--- config.mk ---
export PLATFORM = asap7
export DESIGN_NAME = pipe_ctrl_sequencer
export DESIGN_NICKNAME = d
export VERILOG_FILES = /design/src/rtl/pipe_ctrl_pkg.sv /design/src/rtl/ctrl_decode.sv /design/src/rtl/pipe_ctrl_sequencer.sv
export SDC_FILE = /design/constraint.sdc
export NUM_CORES = 1
export LEC_CHECK = 0
export ABC_AREA = 1
export BUFFER_PORTS_ARGS = -buffer_cell BUFx2_ASAP7_75t_R
export CAP_MARGIN = 20
export CORE_MARGIN = 2.5
export CORE_UTILIZATION = 55
export CORNER = WC
export CTS_BUF_LIST = BUFx8_ASAP7_75t_R
export DETAILED_ROUTE_END_ITERATION = 8
export PLACE_DENSITY_LB_ADDON = 0.25
export SLEW_MARGIN = 20
export SYNTH_ARGS = -nofsm -noshare
export SYNTH_HDL_FRONTEND = slang
export SYNTH_HIERARCHICAL = 1
export SYNTH_MINIMUM_KEEP_SIZE = 0
export SYNTH_SLANG_ARGS = --single-unit
--- constraint.sdc ---
# times in ps, capacitances in fF
create_clock -name clk -period 510 [get_ports clk]
set_clock_uncertainty 15 [all_clocks]
set_input_delay 51 -clock clk [delete_from_list [all_inputs] [get_ports clk]]
set_output_delay 51 -clock clk [all_outputs]
set_load 1 [all_outputs]
--- src/rtl/pipe_ctrl_pkg.sv ---
// pipe_ctrl_pkg: opcodes, control-field widths and bit positions for the pipeline control sequencer
package pipe_ctrl_pkg;
    localparam int WB_W = 2;
    localparam int M_W = 3;
    localparam int EX_W = 8;
    localparam int WB_REGWRITE = 1;
    localparam int WB_MEMTOREG = 0;
    localparam int M_BRANCH = 2;
    localparam int M_MEMREAD = 1;
    localparam int M_MEMWRITE = 0;
    localparam int EX_REGDST = 7;
    localparam int EX_ALUSRC = 6;
    localparam logic [5:0] OP_LOAD = 6'b100100;
    localparam logic [5:0] OP_STORE = 6'b100101;
    localparam logic [5:0] OP_R0 = 6'b000001;
    localparam logic [5:0] OP_R1 = 6'b000011;
    localparam logic [5:0] OP_R2 = 6'b000101;
    localparam logic [5:0] OP_R3 = 6'b000110;
    localparam logic [5:0] OP_IMM0 = 6'b100000;
    localparam logic [5:0] OP_IMM1 = 6'b100001;
    localparam logic [5:0] OP_BR0 = 6'b101000;
    localparam logic [5:0] OP_BR1 = 6'b101001;
    localparam logic [5:0] OP_BR2 = 6'b101010;
endpackage

--- src/rtl/ctrl_decode.sv ---
// ctrl_decode: opcode to WB/M/EX control bundle plus whether the instruction reads rt
module ctrl_decode
    import pipe_ctrl_pkg::*;
(
    input  logic [5:0]      opcode,
    output logic [WB_W-1:0] wb,
    output logic [M_W-1:0]  m,
    output logic [EX_W-1:0] ex,
    output logic            reads_rt
);
    always_comb begin
        {wb, m, ex, reads_rt} = '0;
        case (opcode)
            OP_LOAD:  {wb, m, ex, reads_rt} = {2'b11, 3'b010, 8'b01001001, 1'b0};
            OP_STORE: {wb, m, ex, reads_rt} = {2'b00, 3'b001, 8'b01001011, 1'b1};
            OP_R0:    {wb, m, ex, reads_rt} = {2'b10, 3'b000, 8'b10000010, 1'b1};
            OP_R1:    {wb, m, ex, reads_rt} = {2'b10, 3'b000, 8'b10000110, 1'b1};
            OP_R2:    {wb, m, ex, reads_rt} = {2'b10, 3'b000, 8'b10001010, 1'b1};
            OP_R3:    {wb, m, ex, reads_rt} = {2'b10, 3'b000, 8'b10001100, 1'b1};
            OP_IMM0:  {wb, m, ex, reads_rt} = {2'b10, 3'b000, 8'b01000001, 1'b0};
            OP_IMM1:  {wb, m, ex, reads_rt} = {2'b10, 3'b000, 8'b01000011, 1'b0};
            OP_BR0:   {wb, m, ex, reads_rt} = {2'b00, 3'b100, 8'b01010000, 1'b1};
            OP_BR1:   {wb, m, ex, reads_rt} = {2'b00, 3'b100, 8'b01010010, 1'b1};
            OP_BR2:   {wb, m, ex, reads_rt} = {2'b00, 3'b100, 8'b01010100, 1'b1};
            default:  {wb, m, ex, reads_rt} = '0;
        endcase
    end
endmodule

--- src/rtl/pipe_ctrl_sequencer.sv ---
// pipe_ctrl_sequencer: stages decoded control through ID/EX, EX/MEM, MEM/WB with load-use stalls and branch flushes
module pipe_ctrl_sequencer
    import pipe_ctrl_pkg::*;
#(
    parameter int REG_W = 5,
    parameter int CNT_W = 16
) (
    input  logic             clk,
    input  logic             rst,
    input  logic [5:0]       opcode,
    input  logic [REG_W-1:0] rs,
    input  logic [REG_W-1:0] rt,
    input  logic [REG_W-1:0] rd,
    input  logic             branch_taken,
    output logic [1:0]       id_ex_wb,
    output logic [2:0]       id_ex_m,
    output logic [7:0]       id_ex_ex,
    output logic [REG_W-1:0] id_ex_dst,
    output logic [1:0]       ex_mem_wb,
    output logic [2:0]       ex_mem_m,
    output logic [REG_W-1:0] ex_mem_dst,
    output logic [1:0]       mem_wb_wb,
    output logic [REG_W-1:0] mem_wb_dst,
    output logic             pc_write,
    output logic             ifid_write,
    output logic             ifid_flush,
    output logic [CNT_W-1:0] bubble_cnt,
    output logic [CNT_W-1:0] flush_cnt
);
    logic [WB_W-1:0] dec_wb;
    logic [M_W-1:0]  dec_m;
    logic [EX_W-1:0] dec_ex;
    logic            dec_rt;
    logic            flush;
    logic            stall;

    ctrl_decode u_decode (
        .opcode   (opcode),
        .wb       (dec_wb),
        .m        (dec_m),
        .ex       (dec_ex),
        .reads_rt (dec_rt)
    );

    // a taken branch squashes the younger instructions, so it overrides any load-use stall
    always_comb begin
        flush = ex_mem_m[M_BRANCH] & branch_taken;
        stall = !flush && id_ex_m[M_MEMREAD] && id_ex_dst != '0
                && (id_ex_dst == rs || (dec_rt && id_ex_dst == rt));
    end

    assign pc_write = !stall;
    assign ifid_write = !stall;
    assign ifid_flush = flush;

    always_ff @(posedge clk or posedge rst) begin
        if (rst) begin
            {id_ex_wb, id_ex_m, id_ex_ex, id_ex_dst} <= '0;
            {ex_mem_wb, ex_mem_m, ex_mem_dst} <= '0;
            {mem_wb_wb, mem_wb_dst} <= '0;
            bubble_cnt <= '0;
            flush_cnt <= '0;
        end else begin
            {id_ex_wb, id_ex_m, id_ex_ex, id_ex_dst} <= (stall || flush) ? '0
                : {dec_wb, dec_m, dec_ex, dec_ex[EX_REGDST] ? rd : rt};
            {ex_mem_wb, ex_mem_m, ex_mem_dst} <= flush ? '0 : {id_ex_wb, id_ex_m, id_ex_dst};
            {mem_wb_wb, mem_wb_dst} <= {ex_mem_wb, ex_mem_dst};
            bubble_cnt <= (stall && bubble_cnt != '1) ? bubble_cnt + CNT_W'(1) : bubble_cnt;
            flush_cnt <= (flush && flush_cnt != '1) ? flush_cnt + CNT_W'(1) : flush_cnt;
        end
    end
endmodule

--- asap7_excerpts/config.mk ---
# Some lines of asap7/config.mk
# A value set with ?= is a default, which the design's own settings replace.
export DONT_USE_CELLS          = *x1p*_ASAP7* *xp*_ASAP7*
export DONT_USE_CELLS          += SDF* ICG*
export PLACE_DENSITY ?= 0.60
export MIN_ROUTING_LAYER       ?= M2
export MIN_CLK_ROUTING_LAYER   ?= M4
export MAX_ROUTING_LAYER       ?= M7
--- asap7_excerpts/tech.lef ---
# Some lines of asap7/lef/asap7_tech_1x_201209.lef
LAYER M1
  TYPE ROUTING ;
  DIRECTION VERTICAL ;
  PITCH 0.036 ;
  WIDTH 0.018 ;
END M1
LAYER M2
  TYPE ROUTING ;
  DIRECTION HORIZONTAL ;
  WIDTH 0.018 ;
  PITCH 0.045 0.036 ;
END M2
LAYER M3
  TYPE ROUTING ;
  DIRECTION VERTICAL ;
  PITCH 0.036 ;
  WIDTH 0.018 ;
END M3
LAYER M4
  TYPE ROUTING ;
  DIRECTION HORIZONTAL ;
  PITCH 0.048 ;
  WIDTH 0.024 ;
END M4
LAYER M5
  TYPE ROUTING ;
  DIRECTION VERTICAL ;
  PITCH 0.048 ;
  WIDTH 0.024 ;
END M5
LAYER M6
  TYPE ROUTING ;
  DIRECTION HORIZONTAL ;
  PITCH 0.064 ;
  WIDTH 0.032 ;
END M6
LAYER M7
  TYPE ROUTING ;
  DIRECTION VERTICAL ;
  PITCH 0.064 ;
  WIDTH 0.032 ;
  TYPE ROUTING ;
  DIRECTION VERTICAL ;
END M7
# Some lines of asap7/lef/asap7sc7p5t_28_R_1x_220121a.lef
SITE asap7sc7p5t
  CLASS CORE ;
  SIZE 0.054 BY 0.270 ;
END asap7sc7p5t
--- asap7_excerpts/setRC.tcl ---
# Some lines of asap7/setRC.tcl
# kohm/um and fF/um, for estimates until the routed wires are extracted.
set_layer_rc -layer M2 -resistance 4.62311E-02 -capacitance 1.84542E-01
set_layer_rc -layer M3 -resistance 3.63251E-02 -capacitance 1.53955E-01
set_layer_rc -layer M4 -resistance 2.03083E-02 -capacitance 1.89434E-01
set_layer_rc -layer M5 -resistance 1.93005E-02 -capacitance 1.71593E-01
set_layer_rc -layer M6 -resistance 1.18619E-02 -capacitance 1.76146E-01
set_layer_rc -layer M7 -resistance 1.25311E-02 -capacitance 1.47030E-01
set_wire_rc -signal -resistance 3.23151E-02 -capacitance 1.73323E-01
set_wire_rc -clock -resistance 5.13971E-02 -capacitance 1.44549E-01
--- asap7_excerpts/cells.lib ---
/* An excerpt, not the whole library; the values are those that the flow read. It holds, for a
   selection of cell families, the type with the most instances after synthesis of run 1. It also
   covers part of the worst setup path after synthesis of run 1. Some of that path's arcs have their
   delay table, in full. Of an arc's conditions, only those that set its delay on the path are kept.
   Units and nominal conditions, the same in each file, are given once. Other cells, attributes and
   tables are omitted. */
/* asap7/lib/NLDM/asap7sc7p5t_AO_RVT_SS_nldm_211120.lib.gz */
library (asap7sc7p5t_AO_RVT_SS_nldm_211120) {
  delay_model : table_lookup;
  capacitive_load_unit (1,ff);
  leakage_power_unit : "1pW";
  time_unit : "1ps";
  voltage_unit : "1V";
  input_threshold_pct_fall : 50;
  input_threshold_pct_rise : 50;
  nom_temperature : 100;
  nom_voltage : 0.63;
  output_threshold_pct_fall : 50;
  output_threshold_pct_rise : 50;
  slew_lower_threshold_pct_fall : 10;
  slew_lower_threshold_pct_rise : 10;
  slew_upper_threshold_pct_fall : 90;
  slew_upper_threshold_pct_rise : 90;
  operating_conditions (PVT_0P63V_100C) {
    process : 1;
    temperature : 100;
    voltage : 0.63;
  }
  lu_table_template (delay_template_7x7_x1) {
    variable_1 : input_net_transition;
    variable_2 : total_output_net_capacitance;
  }
  cell (AOI21x1_ASAP7_75t_R) {
    area : 0.11664;
    pin (Y) {
      direction : output;
      function : "(!A1 * !B) + (!A2 * !B)";
      timing () {
        related_pin : "B";
        timing_sense : negative_unate;
        timing_type : combinational;
        when : "(A1 * !A2)";
        cell_rise (delay_template_7x7_x1) {
          index_1 ("5, 10, 20, 40, 80, 160, 320");
          index_2 ("0.36, 0.72, 1.44, 2.88, 5.76, 11.52, 23.04");
          values ( \
            "12.7283, 15.146, 19.8562, 29.1023, 47.4111, 83.8864, 156.739", \
            "14.0341, 16.4854, 21.2389, 30.6509, 48.9096, 85.3163, 158.189", \
            "17.0664, 19.4792, 24.1901, 33.5064, 51.896, 88.2735, 161.183", \
            "21.4104, 24.5949, 30.3571, 39.7861, 58.305, 94.8436, 167.674", \
            "26.7855, 31.1011, 38.696, 51.1951, 71.2068, 107.711, 180.429", \
            "33.5176, 39.1619, 48.9716, 65.8487, 92.5095, 132.828, 206.324", \
            "41.4762, 48.7961, 61.6573, 83.9761, 119.51, 174.22, 258.916" \
          );
        }
      }
    }
    pin (A1) {
      direction : input;
      capacitance : 1.02945;
    }
    pin (A2) {
      direction : input;
      capacitance : 0.885352;
    }
    pin (B) {
      direction : input;
      capacitance : 1.06635;
    }
  }
}
/* asap7/lib/NLDM/asap7sc7p5t_INVBUF_RVT_SS_nldm_220122.lib.gz */
library (asap7sc7p5t_INVBUF_RVT_SS_nldm_211120) {
  cell (INVx1_ASAP7_75t_R) {
    area : 0.04374;
    leakage_power () {
      value : 707.158;
    }
    pin (Y) {
      direction : output;
      function : "!A";
    }
    pin (A) {
      direction : input;
      capacitance : 0.578766;
    }
  }
}
/* asap7/lib/NLDM/asap7sc7p5t_OA_RVT_SS_nldm_211120.lib.gz */
library (asap7sc7p5t_OA_RVT_SS_nldm_211120) {
  lu_table_template (delay_template_7x7_x1) {
    variable_1 : input_net_transition;
    variable_2 : total_output_net_capacitance;
  }
  cell (OAI21x1_ASAP7_75t_R) {
    area : 0.11664;
    pin (Y) {
      direction : output;
      function : "(!A1 * !A2) + (!B)";
      timing () {
        related_pin : "A1";
        timing_sense : negative_unate;
        timing_type : combinational;
        cell_rise (delay_template_7x7_x1) {
          index_1 ("5, 10, 20, 40, 80, 160, 320");
          index_2 ("0.72, 1.44, 2.88, 5.76, 11.52, 23.04, 46.08");
          values ( \
            "15.1121, 19.7883, 28.9971, 47.2945, 83.7666, 156.639, 302.286", \
            "16.5229, 21.1769, 30.4519, 48.7132, 85.1922, 158.079, 303.734", \
            "19.5484, 24.2141, 33.5061, 51.8059, 88.3018, 161.168, 306.681", \
            "24.8917, 30.4295, 39.6214, 58.0573, 94.6198, 167.424, 312.977", \
            "31.8561, 39.0261, 51.4414, 71.398, 107.616, 180.421, 324.972", \
            "40.9658, 50.5657, 66.8712, 93.0214, 134.208, 206.731, 351.596", \
            "53.2179, 65.57, 86.8311, 121.583, 175.307, 259.489, 403.246" \
          );
        }
      }
    }
    pin (A1) {
      direction : input;
      capacitance : 1.02824;
    }
    pin (A2) {
      direction : input;
      capacitance : 0.874367;
    }
    pin (B) {
      direction : input;
      capacitance : 1.16756;
    }
  }
}
/* asap7/lib/NLDM/asap7sc7p5t_SEQ_RVT_SS_nldm_220123.lib */
library (asap7sc7p5t_SEQ_RVT_SS_nldm_220123) {
  cell (DFFASRHQNx1_ASAP7_75t_R) {
    area : 0.37908;
    leakage_power () {
      value : 4004.39;
    }
    pin (QN) {
      direction : output;
      function : "IQN";
    }
    pin (CLK) {
      direction : input;
      capacitance : 0.433982;
    }
    pin (D) {
      direction : input;
      capacitance : 0.527811;
    }
    pin (RESETN) {
      direction : input;
      capacitance : 0.704025;
    }
    pin (SETN) {
      direction : input;
      capacitance : 1.02641;
    }
    ff (IQN,IQNN) {
      clear : "!SETN";
      clocked_on : "CLK";
      next_state : "!D";
      preset : "!RESETN";
    }
  }
}
/* asap7/lib/NLDM/asap7sc7p5t_SIMPLE_RVT_SS_nldm_211120.lib.gz */
library (asap7sc7p5t_SIMPLE_RVT_SS_nldm_211120) {
  lu_table_template (delay_template_7x7_x1) {
    variable_1 : input_net_transition;
    variable_2 : total_output_net_capacitance;
  }
  cell (NAND2x1_ASAP7_75t_R) {
    area : 0.08748;
    leakage_power () {
      value : 1019.9;
    }
    pin (Y) {
      direction : output;
      function : "(!A) + (!B)";
    }
    pin (A) {
      direction : input;
      capacitance : 0.924899;
    }
    pin (B) {
      direction : input;
      capacitance : 0.924444;
    }
  }
  cell (NOR2x1_ASAP7_75t_R) {
    area : 0.08748;
    pin (Y) {
      direction : output;
      function : "(!A * !B)";
      timing () {
        related_pin : "A";
        timing_sense : negative_unate;
        timing_type : combinational;
        cell_rise (delay_template_7x7_x1) {
          index_1 ("5, 10, 20, 40, 80, 160, 320");
          index_2 ("0.72, 1.44, 2.88, 5.76, 11.52, 23.04, 46.08");
          values ( \
            "13.9447, 18.5948, 27.7935, 46.1048, 82.6606, 155.765, 301.882", \
            "15.5768, 20.2614, 29.4979, 47.8339, 84.4189, 157.523, 303.64", \
            "18.4022, 23.1218, 32.4145, 50.7577, 87.365, 160.451, 306.575", \
            "22.2957, 27.9085, 37.6717, 56.067, 92.5607, 165.852, 312.005", \
            "26.8562, 33.9783, 45.6601, 66.0198, 102.768, 176.001, 321.897", \
            "31.4828, 40.9986, 56.349, 81.5461, 122.905, 196.282, 341.894", \
            "34.6355, 47.5962, 68.7047, 101.421, 152.659, 235.855, 382.04" \
          );
        }
      }
    }
    pin (A) {
      direction : input;
      capacitance : 0.940205;
    }
    pin (B) {
      direction : input;
      capacitance : 0.955654;
    }
  }
}
; The excerpt's cells in the synthesized netlist of run 1
[synth_cell_usage]
columns = lib_cell, n, area_um2
row1 = INVx1, 70, 3.062
row2 = DFFASRHQNx1, 67, 25.398
row3 = NAND2x1, 45, 3.937
row4 = NOR2x1, 37, 3.237
row5 = OAI21x1, 28, 3.266
row6 = AOI21x1, 10, 1.166
row7 = other types (23), 149, 17.992
row8 = all cells, 406, 58.058

; Worst setup path after synthesis of run 1, arc by arc
; OpenSTA, ideal clock, no wires.
[synth_launch]
path_kind = input-to-reg
input_arrival_ps = 51.0
[synth_path_arcs]
columns = lib_cell, arc, edge_in_out, input_slew_ps, fanout, output_load_fF, arc_delay_ps, out_arrival_ps
row1 = INVx4, A->Y, rise->fall, 0.0, 3, 3.94, 7.1, 58.1
row2 = NOR2x2, B->Y, fall->rise, 11.1, 4, 2.91, 19.0, 77.1
row3 = NAND2x1, B->Y, rise->fall, 27.9, 3, 2.12, 22.7, 99.9
row4 = AOI21x1, B->Y, fall->rise, 27.6, 2, 2.45, 33.1, 133.0
row5 = NOR2x2, B->Y, rise->fall, 47.4, 3, 4.92, 33.9, 166.9
row6 = NAND2x2, B->Y, fall->rise, 36.5, 1, 1.17, 21.1, 188.0
row7 = OAI21x1, B->Y, rise->fall, 22.2, 1, 0.94, 17.9, 205.9
row8 = NOR2x1, A->Y, fall->rise, 19.1, 1, 1.12, 20.8, 226.6
row9 = NAND3x1, C->Y, rise->fall, 24.4, 1, 0.88, 18.0, 244.7
row10 = AOI21x1, A2->Y, fall->rise, 19.6, 3, 2.92, 32.8, 277.5
row11 = OAI21x1, B->Y, rise->fall, 52.2, 1, 1.12, 26.0, 303.4
row12 = BUFx6f, A->Y, fall->fall, 27.7, 10, 10.26, 39.3, 342.7
row13 = BUFx6f, A->Y, fall->fall, 24.6, 10, 10.18, 38.1, 380.8
row14 = OAI21x1, A1->Y, fall->rise, 24.4, 1, 0.53, 19.4, 400.2
[synth_path_end]
arrival_time_ps = 400.2
t_required_ps = 458.1
setup_slack_ps = 57.9

==> summary.txt, run 1 <==
Synth
  – Synthesized area: 58.1 um^2
  – Cell taking the most area after synthesis: DFFASRHQNx1
  – Avg Cell Area, Syn: 0.143 um^2
  – YS warnings: 33
  – FF+latch count, synth: 67
  – Post-synthesis sequential area ratio: 43.7%
  – Netlist cell types: 29
  – Post-synthesis cell count: 406
  – Largest cells by area after synthesis: DFFASRHQNx1 (44%), NAND2x1 (6.8%), XOR2x2 (5.8%)
  – Post-synth top area share: 43.7%

Power and ir drop
  – Internal power: 177 uW
  – Comb pwr share: 23.5%
  – Clock power frac: 37.4%
  – VDD IR-drop max: 0.00253 V
  – P_leak: 0.783 uW
  – Sw power: 87.0 uW
  – Sequential Power Share: 39.1%
  – Final Power: 265 uW
  – Pwr Density: 3670 mW/mm^2
  – Net Sw Frac: 32.8%

Timing
  – RSZ-0062 raised after global routing: false
  – Peak Freq: 2060 MHz
  – Max Slew Vio Count: 0
  – Tmin final: 486 ps
  – Setup violations, final: 0
  – Worst Tran Pin Value: 202 ps
  – Final hold viol count: 0
  – Slew headroom: 36.9%
  – Crit share post-route: 95.3%
  – Slack of the critical path: 24.1 ps

Die
  – IO Count: 94
  – Total Die Area: 233 um^2
  – Initial Util: 56.9%
  – Row count: 37
  – Chip height: 15.3 um
  – Die width: 15.3 um
  – Core Region: 102 um^2

Clock network
  – CTS Buf Count: 9
  – H-tree depth: 3
  – Root buf cell: BUFx8
  – Clock Sinks: 67
  – Skew-Pair Late Insertion Delay: 75 ps
  – Clock-pin slew on the worst setup and hold paths: 22 ps
  – Clk buf depth: 2
  – CTS tree: done
  – Hold-fix buffers, CTS: 0

Finish
  – Non-Filler Instances: 659
  – Layout area overhead: 24.3%
  – Share of cells above drive strength 1: 36.6%
  – Multi-input gate area: 26.5 um^2
  – Diode count: 0
  – Post-layout util: 70.8%
  – Finished Cell Area: 72.1 um^2
  – Fin nets: 604
  – Fillers: 577
  – Register Area: 25.4 um^2

Setup path
  – Worst-path fanout max: 5
  – WP data arrival: 420 ps
  – R2r setup slk: 36 ps
  – Worst reg2reg startpoint: flush_cnt[1]
  – Reg-to-Reg End: flush_cnt[5]
  – Crit end category: output port
  – Critical Path Max Stage Delay: 115 ps
  – Setup CP Type: register to output port
  – CP max stage cell: DFFASRHQNx1
  – Crit-path cells: XNOR2x2 > NOR2x1 > NAND3x1 > AOI21x1 > INVx2 > BUFx3 > BUFx2
  – Startpoint type of the worst setup path: register
  – Worst Path Required: 444 ps
  – Reg2Reg Depth: 8

Global routing
  – Largest net degree at the start of global routing: 45
  – First-pass GRT wire length: 1770 um
  – Total global routing overflow: 0
  – GRT Util Overall: 6.01%
  – Number of global-route vias before repair: 3658

Placement
  – Place WS: -6.57 ps
  – HPWL Detailed: 945 um
  – DP Area: 69.5 um^2
  – I/O Buffers: 93
  – Global placement routability congestion: 0.566
  – Post-placement cell count: 636

Route
  – DRT antenna net count: 0
  – Vias per inst: 5.65
  – Iter 0 DRT Violations: 106
  – Drc violations: 0
  – WL final: 1120 um
  – Drt first pass iters: 2
  – Avg WL per Cell: 1.70 um
  – Vias: 3725

Hold path
  – End of the worst hold path: ex_mem_m[1]
  – Min-Delay Path Depth: 3
  – Hold crit path type: primary input to register
  – Min-delay src: branch_taken

Outcome
  – Status: complete, no violations

Flow run
  – Max_cap viols: 0
==> cells in the mapped netlist, drive strengths merged <==
cell type,instances
AND2,8
AND3,27
AO21,11
AOI21,10
BUF,18
DFFASRHQN,67
INV,88
NAND2,58
NAND3,8
NOR2,47
NOR3,4
OAI21,28
OAI22,2
TIEHI,1
TIELO,1
XNOR2,7
XOR2,21
==> power by group through the flow <==
stage | Sequential, uW | Combinational (uW) | Clock [uW]
floorplan | 105 | 44.3 | 0
global route | 104 | 66.4 | 105
detailed placement | 106 | 61.5 | 0
CTS | 104 | 62.6 | 100
global placement | 106 | 60.5 | 0
finish | 104 | 62.2 | 99.1
==> placed cells by master (no fill, tap or decap) <==
cell         instances
NOR3x1               1
BUFx5                2
AND3x1              27
OAI21x1             28
BUFx2              107
BUFx3                3
XNOR2x2              5
NOR3x2               3
INVx2               18
NAND3x1              5
XOR2x2              21
INVx1               69
BUFx8               10
OAI22x1              2
NAND3x2              3
BUFx6f               3
NAND2x1             45
NAND2x2             13
NOR2x2              10
AOI21x1             10
AND2x2               8
AO21x1              10
XNOR2x1              2
DFFASRHQNx1         67
AO21x2               1
TIELOx1              1
NOR2x1              37
INVx4                2
INVx3                5
TIEHIx1             67
==> cell type report <==
type	count	share of cell area (%)
multi-input combinational	231	36.8
inverter	88	5.86
clock inverter	6	0.525
tap	74	2.99
clock buffer	10	2.43
timing repair buffer	115	12.1
tie	68	4.12
sequential	67	35.2
==> worst max-delay path: cells and delay by family, from the launching register on <==
family	cells	cell delay (ps)
AOI/OAI and AO/OA	1	27
xor gates and xnor gates	1	70
buffers and inverters	3	90
DFF	1	115
and+or+nand+nor	2	42
==> metrics by stage <==
step                setup TNS, ps  hold slack [ps]
floorplan                       0             52.6
finish                          0             2.69
global route                    0             2.03
global placement                0             55.5
CTS                             0             3.61
detailed placement          -7.63             56.1
==> worst max path at each step <==
stage	from	endpoint	slack, ps	cells past startpoint
final	id_ex_dst[2]	ifid_write	24	7
after global routing	id_ex_dst[3]	ifid_write	9	8
after CTS	id_ex_dst[2]	ifid_write	8	7
after detailed placement	opcode[2]	bubble_cnt[14]	-7	15
after global placement	opcode[2]	bubble_cnt[14]	7	15
after floorplan	opcode[2]	bubble_cnt[10]	58	14
==> registers in the layout, indices dropped and copies added (netlist names) <==
name	cells
mem_wb_wb	2
id_ex_m	3
mem_wb_dst	5
ex_mem_m	3
ex_mem_wb	2
id_ex_wb	2
id_ex_dst	5
ex_mem_dst	5
id_ex_ex	8
flush_cnt	16
bubble_cnt	16
==> timing repair <==
item,CTS,global route
setup buffers,4,3
endpoints found under the setup margin,1,1
pin swaps,0,1
gates resized for setup,1,0
==> routing by layer <==
| layer | vias to the layer above | track usage, % | wire length (um) |
|---|---|---|---|
| M1 | 1476 | - | - |
| M2 | 2016 | 10.9 | 363 |
| M3 | 177 | 12.1 | 560 |
| M4 | 56 | 4.55 | 147 |
| M5 | 0 | 1.89 | 52 |
| M6 | 0 | 0 | 0 |
| M7 | - | 0 | 0 |
==> cell families (layout without fill, tap and decap cells) <==
family	after synthesis	count (layout)	synth area share, %
buf+inv	106	219	10.4
other cells	2	68	0.151
compound gates	51	51	9.82
xor+xnor	28	28	7.79
flops	67	67	43.7
simple gates	152	152	28.1
(Power assumes the default switching activity.)
==> run 2: changes to the inputs <==
--- a/config.mk
+++ b/config.mk
@@ -9,7 +9,7 @@
 export BUFFER_PORTS_ARGS = -buffer_cell BUFx2_ASAP7_75t_R
 export CAP_MARGIN = 20
 export CORE_MARGIN = 2.5
-export CORE_UTILIZATION = 55
+export CORE_UTILIZATION = 57
 export CORNER = WC
 export CTS_BUF_LIST = BUFx8_ASAP7_75t_R
 export DETAILED_ROUTE_END_ITERATION = 8
==> run 2 against run 1 <==
Setup slack lost 2.8 ps. Via count grew 0.48%. Die area shrank 2.4%. Routed wire length grew 0.45%. Sequential share of layout area grew 0.057 points. Global-route usage grew 0.17 points. Non-clock buffer count shrank 1. Combinational power grew 2%. First-iteration DRC count shrank 56%. Largest cell class unchanged. Critical endpoint unchanged. Final cell count shrank 0.46%. Worst hold slack lost 0.64 ps.
==> summary.txt, run 2 (same netlist as run 1, synthesis figures left out) <==
Outcome
  – Status: complete, no violations

Setup path
  – Worst-path fanout max: 9
  – WP data arrival: 423 ps
  – R2r setup slk: 33 ps
  – Worst Path Required: 444 ps
  – Crit end category: output port
  – WP buf/inv: 4
  – Reg-to-Reg End: bubble_cnt[14]
  – Crit path depth: 8
  – CP top delay family: buffers and inverters
  – Worst reg2reg startpoint: id_ex_dst[1]
  – CP max stage cell: DFFASRHQNx1
  – Setup CP Type: register to output port
  – Startpoint type of the worst setup path: register
  – Critical Path Max Stage Delay: 119 ps
  – Reg2Reg Depth: 10
  – Crit-path cells: BUFx3 > OAI22x1 > NOR2x1 > NAND3x1 > AOI21x1 > INVx2 > BUFx6f > BUFx2

Flow run
  – Max_cap viols: 0

Die
  – IO Count: 94
  – Total Die Area: 228 um^2
  – Chip height: 15.1 um
  – Row count: 36
  – Core Region: 97.6 um^2
  – Die width: 15.1 um
  – Initial Util: 59.5%

Clock network
  – CTS Buf Count: 9
  – H-tree depth: 3
  – Clk buf depth: 2
  – CTS tree: done
  – Clock Sinks: 67
  – Skew-Pair Late Insertion Delay: 74 ps
  – Clock-pin slew on the worst setup and hold paths: 22 ps
  – Root buf cell: BUFx8

Finish
  – Most frequent cells in the layout: BUFx2 (103), INVx1 (70), DFFASRHQNx1 (67), TIEHIx1 (67), NAND2x1 (45)
  – Diode count: 0
  – Fin nets: 603
  – Commonest non-fill, non-tap cell in the layout: BUFx2
  – Layout area overhead: 24.1%
  – Share of cells above drive strength 1: 36.3%
  – Finished Cell Area: 72.0 um^2

Timing
  – Peak Freq: 2050 MHz
  – Max Slew Vio Count: 0
  – Setup TNS: 0 ps
  – Crit share post-route: 95.8%
  – Slew headroom: 30.9%
  – Final hold viol count: 0
  – Tmin final: 489 ps
  – Worst Tran Pin Value: 221 ps
  – Setup violations, final: 0

Route
  – Iter 0 DRT Violations: 47
  – M4 wire len: 156 um
  – DRT M2 WL: 361 um
  – Vias: 3743
  – Vias per inst: 5.71
  – WL final: 1130 um
  – Avg WL per Cell: 1.72 um
  – Routed wl M3: 571 um
  – DRT antenna net count: 0
  – Drt first pass iters: 3
  – Drc violations: 0

Global routing
  – GRT Util Overall: 6.18%
  – Number of global-route vias before repair: 3696
  – Largest net degree at the start of global routing: 50
  – Total global routing overflow: 0
  – First-pass GRT wire length: 1810 um

Placement
  – HPWL Detailed: 952 um
  – DP Area: 69.4 um^2
  – I/O Buffers: 93
  – Global placement routability congestion: 0.550

Hold path
  – Hold crit path type: primary input to register
  – Min-delay src: branch_taken
  – Min-Delay Path Depth: 3
  – End of the worst hold path: ex_mem_m[1]

Power and ir drop
  – Pwr Density: 3620 mW/mm^2
  – P_leak: 0.783 uW
  – VDD IR-drop max: 0.00282 V
[run 2: changes by cell type in the layout (fill, tap and decap cells not counted)]
| cell | previous run | this run |
|---|---|---|
| BUFx5 | 2 | 1 |
| INVx2 | 18 | 17 |
| BUFx2 | 107 | 103 |
| INVx1 | 69 | 70 |
| INVx3 | 5 | 6 |
| BUFx3 | 3 | 5 |
| BUFx8 | 10 | 9 |
| BUFx6f | 3 | 5 |
[run 2: timing repair]
item                                    4_1_cts  5_1_grt
endpoints found under the setup margin        1        1
resized for setup                             1        0
setup buffers                                 6        1
hold buffers                                  0        0
pin swaps                                     0        1
[run 2: final cells by class]
type | count | area (um^2)
Fill cell | 538 | 25.6
Tie cell | 68 | 2.97
Multi-Input combinational cell | 231 | 26.5
Clock inverter | 7 | 0.437
Clock buffer | 9 | 1.57
Inverter | 88 | 4.23
Tap cell | 72 | 2.10
Sequential cell | 67 | 25.4
Timing Repair Buffer | 114 | 8.79
[run 2: worst register-to-register path, stage by stage, from the launching register on]
cell and delay [ps]:
DFFASRHQNx1 119, BUFx3 46, OAI22x1 20, NOR2x1 23
NAND3x1 23, AOI21x1 25, BUFx2 38, OAI21x1 24
BUFx6f 63, INVx1 25, OAI21x1 19
[run 2: worst max path at each step]
stage	slack, ps	startpoint	endpoint
6_report	21	id_ex_dst[1]	ifid_write
3_5_place_dp	-6	opcode[2]	bubble_cnt[14]
2_1_floorplan	58	opcode[2]	bubble_cnt[10]
3_3_place_gp	4	opcode[4]	bubble_cnt[14]
5_1_grt	-1	id_ex_dst[1]	ifid_write
4_1_cts	6	id_ex_dst[1]	ifid_write
[run 2: where the power goes]
group / internal [uW] / switching (uW)
Sequential: 94.6 / 8.71
Combinational: 28.2 / 34.4
Clock: 50.1 / 44.1
Total: 173 / 87.2
[run 2: per-layer routing]
metal	up-vias	GRT usage, %	share of wire (%)
M2	2009	11.4	32
M6	0	0	0
M1	1474	-	-
M4	57	4.19	14
M7	-	0	0
M5	0	1.92	3.4
M3	203	12.7	51
[run 2: metrics by stage]
stage | hold WS (ps) | std cells | setup WS (ps) | util, % | power, uW
finish | 2.05 | 656 | 21.3 | 73.8 | 261
global route | 1.30 | 656 | -1.19 | 73.8 | 270
CTS | 0.996 | 655 | 5.89 | 73.7 | 262
detailed placement | 56.7 | 633 | -5.88 | 71.1 | 168
global placement | 55.3 | 633 | 3.88 | 71.1 | 166
floorplan | 52.6 | 472 | 57.9 | - | 150
==> run 3: changes to the inputs <==
--- a/config.mk
+++ b/config.mk
@@ -13,7 +13,7 @@
 export CORNER = WC
 export CTS_BUF_LIST = BUFx8_ASAP7_75t_R
 export DETAILED_ROUTE_END_ITERATION = 8
-export PLACE_DENSITY_LB_ADDON = 0.25
+export PLACE_DENSITY = 0.83
 export SLEW_MARGIN = 20
 export SYNTH_ARGS = -nofsm -noshare
 export SYNTH_HDL_FRONTEND = slang
==> run 3 against run 2 <==
Worst hold slack gained 0.43 ps. Die area unchanged. Final area is essentially flat. Non-clock buffer count increased by 1. Final cell count increased by 0.15%. Via count is 0.48% lower. Fmax shrank 0.23%. Critical path type unchanged. Largest power group unchanged. Highest routed layer unchanged.
==> summary.txt, run 3 (same netlist as run 1, synthesis figures left out) <==
Outcome
  – Status: complete, no violations

Route
  – Vias: 3725
  – Drt first pass iters: 2
  – Vias per inst: 5.67
  – Drc violations: 0
  – Avg WL per Cell: 1.70 um
  – DRT antenna net count: 0
  – WL final: 1120 um
  – Iter 0 DRT Violations: 55

Placement
  – Post-placement cell count: 634
  – DP Area: 69.3 um^2
  – HPWL Detailed: 934 um
  – Global placement routability congestion: 0.544
  – I/O Buffers: 93

Finish
  – Post-layout util: 73.7%
  – Commonest non-fill, non-tap cell in the layout: BUFx2
  – Finished Cell Area: 72.0 um^2
  – Share of cells above drive strength 1: 36.6%
  – Most frequent cells in the layout: BUFx2 (107), INVx1 (69), DFFASRHQNx1 (67), TIEHIx1 (67), NAND2x1 (45)
  – Layout area overhead: 24.0%
  – Fin nets: 604
  – Non-Filler Instances: 657
  – Diode count: 0
  – Fillers: 522

Power and ir drop
  – Sw power: 86.2 uW
  – Pwr Density: 3630 mW/mm^2
  – Final Power: 261 uW
  – P_leak: 0.781 uW
  – VDD IR-drop max: 0.00272 V
  – Sequential Power Share: 39.6%
  – Comb pwr share: 24.7%
  – Clock power frac: 35.7%
  – Internal power: 174 uW
  – Net Sw Frac: 33.0%

Timing
  – Final hold viol count: 0
  – Worst Tran Pin Value: 163 ps
  – Peak Freq: 2040 MHz
  – Tmin final: 490 ps
  – Crit share post-route: 96.0%
  – Final hold slack: 2.47 ps
  – RSZ-0062 raised after global routing: false
  – Slew headroom: 49.2%
  – Setup violations, final: 0
  – Max Slew Vio Count: 0

Global routing
  – Number of global-route vias before repair: 3644
  – GRT Util Overall: 6.02%
  – First-pass GRT wire length: 1770 um
  – Largest net degree at the start of global routing: 36
  – Total global routing overflow: 0

Die
  – Row count: 36
  – Total Die Area: 228 um^2
  – Chip height: 15.1 um
  – IO Count: 94
  – Initial Util: 59.5%
  – Die width: 15.1 um
  – Core Region: 97.6 um^2

Clock network
  – Clk buf depth: 2
  – Clock Sinks: 67
  – CTS tree: done
  – Clock-pin slew on the worst setup and hold paths: 22 ps
  – Skew-Pair Late Insertion Delay: 73 ps
  – Root buf cell: BUFx8
  – H-tree depth: 3
  – CTS Buf Count: 9
  – Hold-fix buffers, CTS: 0

Hold path
  – Hold crit path type: primary input to async pin

Setup path
  – Worst-path fanout max: 10
  – Reg2Reg Depth: 9
  – Setup CP Type: register to output port
  – Startpoint type of the worst setup path: register
  – WP data arrival: 424 ps
  – Crit end category: output port
  – Worst Path Required: 444 ps

Flow run
  – Max_cap viols: 0
## run 3: cell count changes in the layout (fill, tap and decap cells not counted), sizes merged
cell  delta
BUF      +1
## run 3: path summary, 6_finish.rpt
check | startpoint | to | slack [ps]
hold / removal | rst | bubble_cnt[5] | 2
setup / recovery | id_ex_dst[1] | pc_write | 20
setup reg to reg | id_ex_dst[1] | bubble_cnt[6] | 37
max in group asynchronous | rst | flush_cnt[11] | 330
hold reg to reg | ex_mem_dst[2] | mem_wb_dst[2] | 54
min in group clk | branch_taken | ex_mem_m[1] | 11
## run 3: power groups by stage
stage,logic [uW],registers (uW),clock network (uW)
after CTS,60.8,104,94.0
after detailed placement,59.8,107,0
after floorplan,44.3,105,0
after global placement,58.9,106,0
after global routing,68.7,104,98.2
final,64.5,103,93.3
## run 3: layer usage
metal / part of all wire (%) / track usage (%) / up-vias / wire, um
M7: 0 / 0 / - / 0
M2: 31 / 10.3 / 2001 / 348
M3: 51 / 13.0 / 192 / 572
M6: 0 / 0 / 0 / 0
M1: - / - / 1477 / -
M4: 13 / 3.99 / 55 / 145
M5: 4.3 / 2.00 / 0 / 48
## run 3: repair_timing
item	in CTS	in global routing
endpoints found under the setup margin	2	3
gates resized for setup	1	0
gates cloned	1	0
setup buffers	2	4
pin swaps	0	1
## run 3: critical path: stages (launching register included)
cell and delay (ps):
DFFASRHQNx1 127, NAND2x1 36, AND3x1 46, NAND3x1 20, AOI21x1 27, INVx2 24, BUFx6f 35, BUFx2 33
## run 3: through the flow
stage	setup WS [ps]	setup TNS (ps)
after CTS	1.89	0
final	20.2	0
after global placement	5.43	0
after floorplan	57.9	0
after global routing	1.43	0
after detailed placement	-5.51	-9.51
## run 3: cell type report
type	count	area [um^2]	share of cell area, %
Sequential cell	67	25.4	35.3
Timing Repair Buffer	115	8.76	12.2
Clock buffer	9	1.57	2.19
Tie cell	68	2.97	4.13
Inverter	88	4.23	5.87
Multi-Input combinational cell	231	26.5	36.8
Clock inverter	7	0.423	0.587
Tap cell	72	2.10	2.92
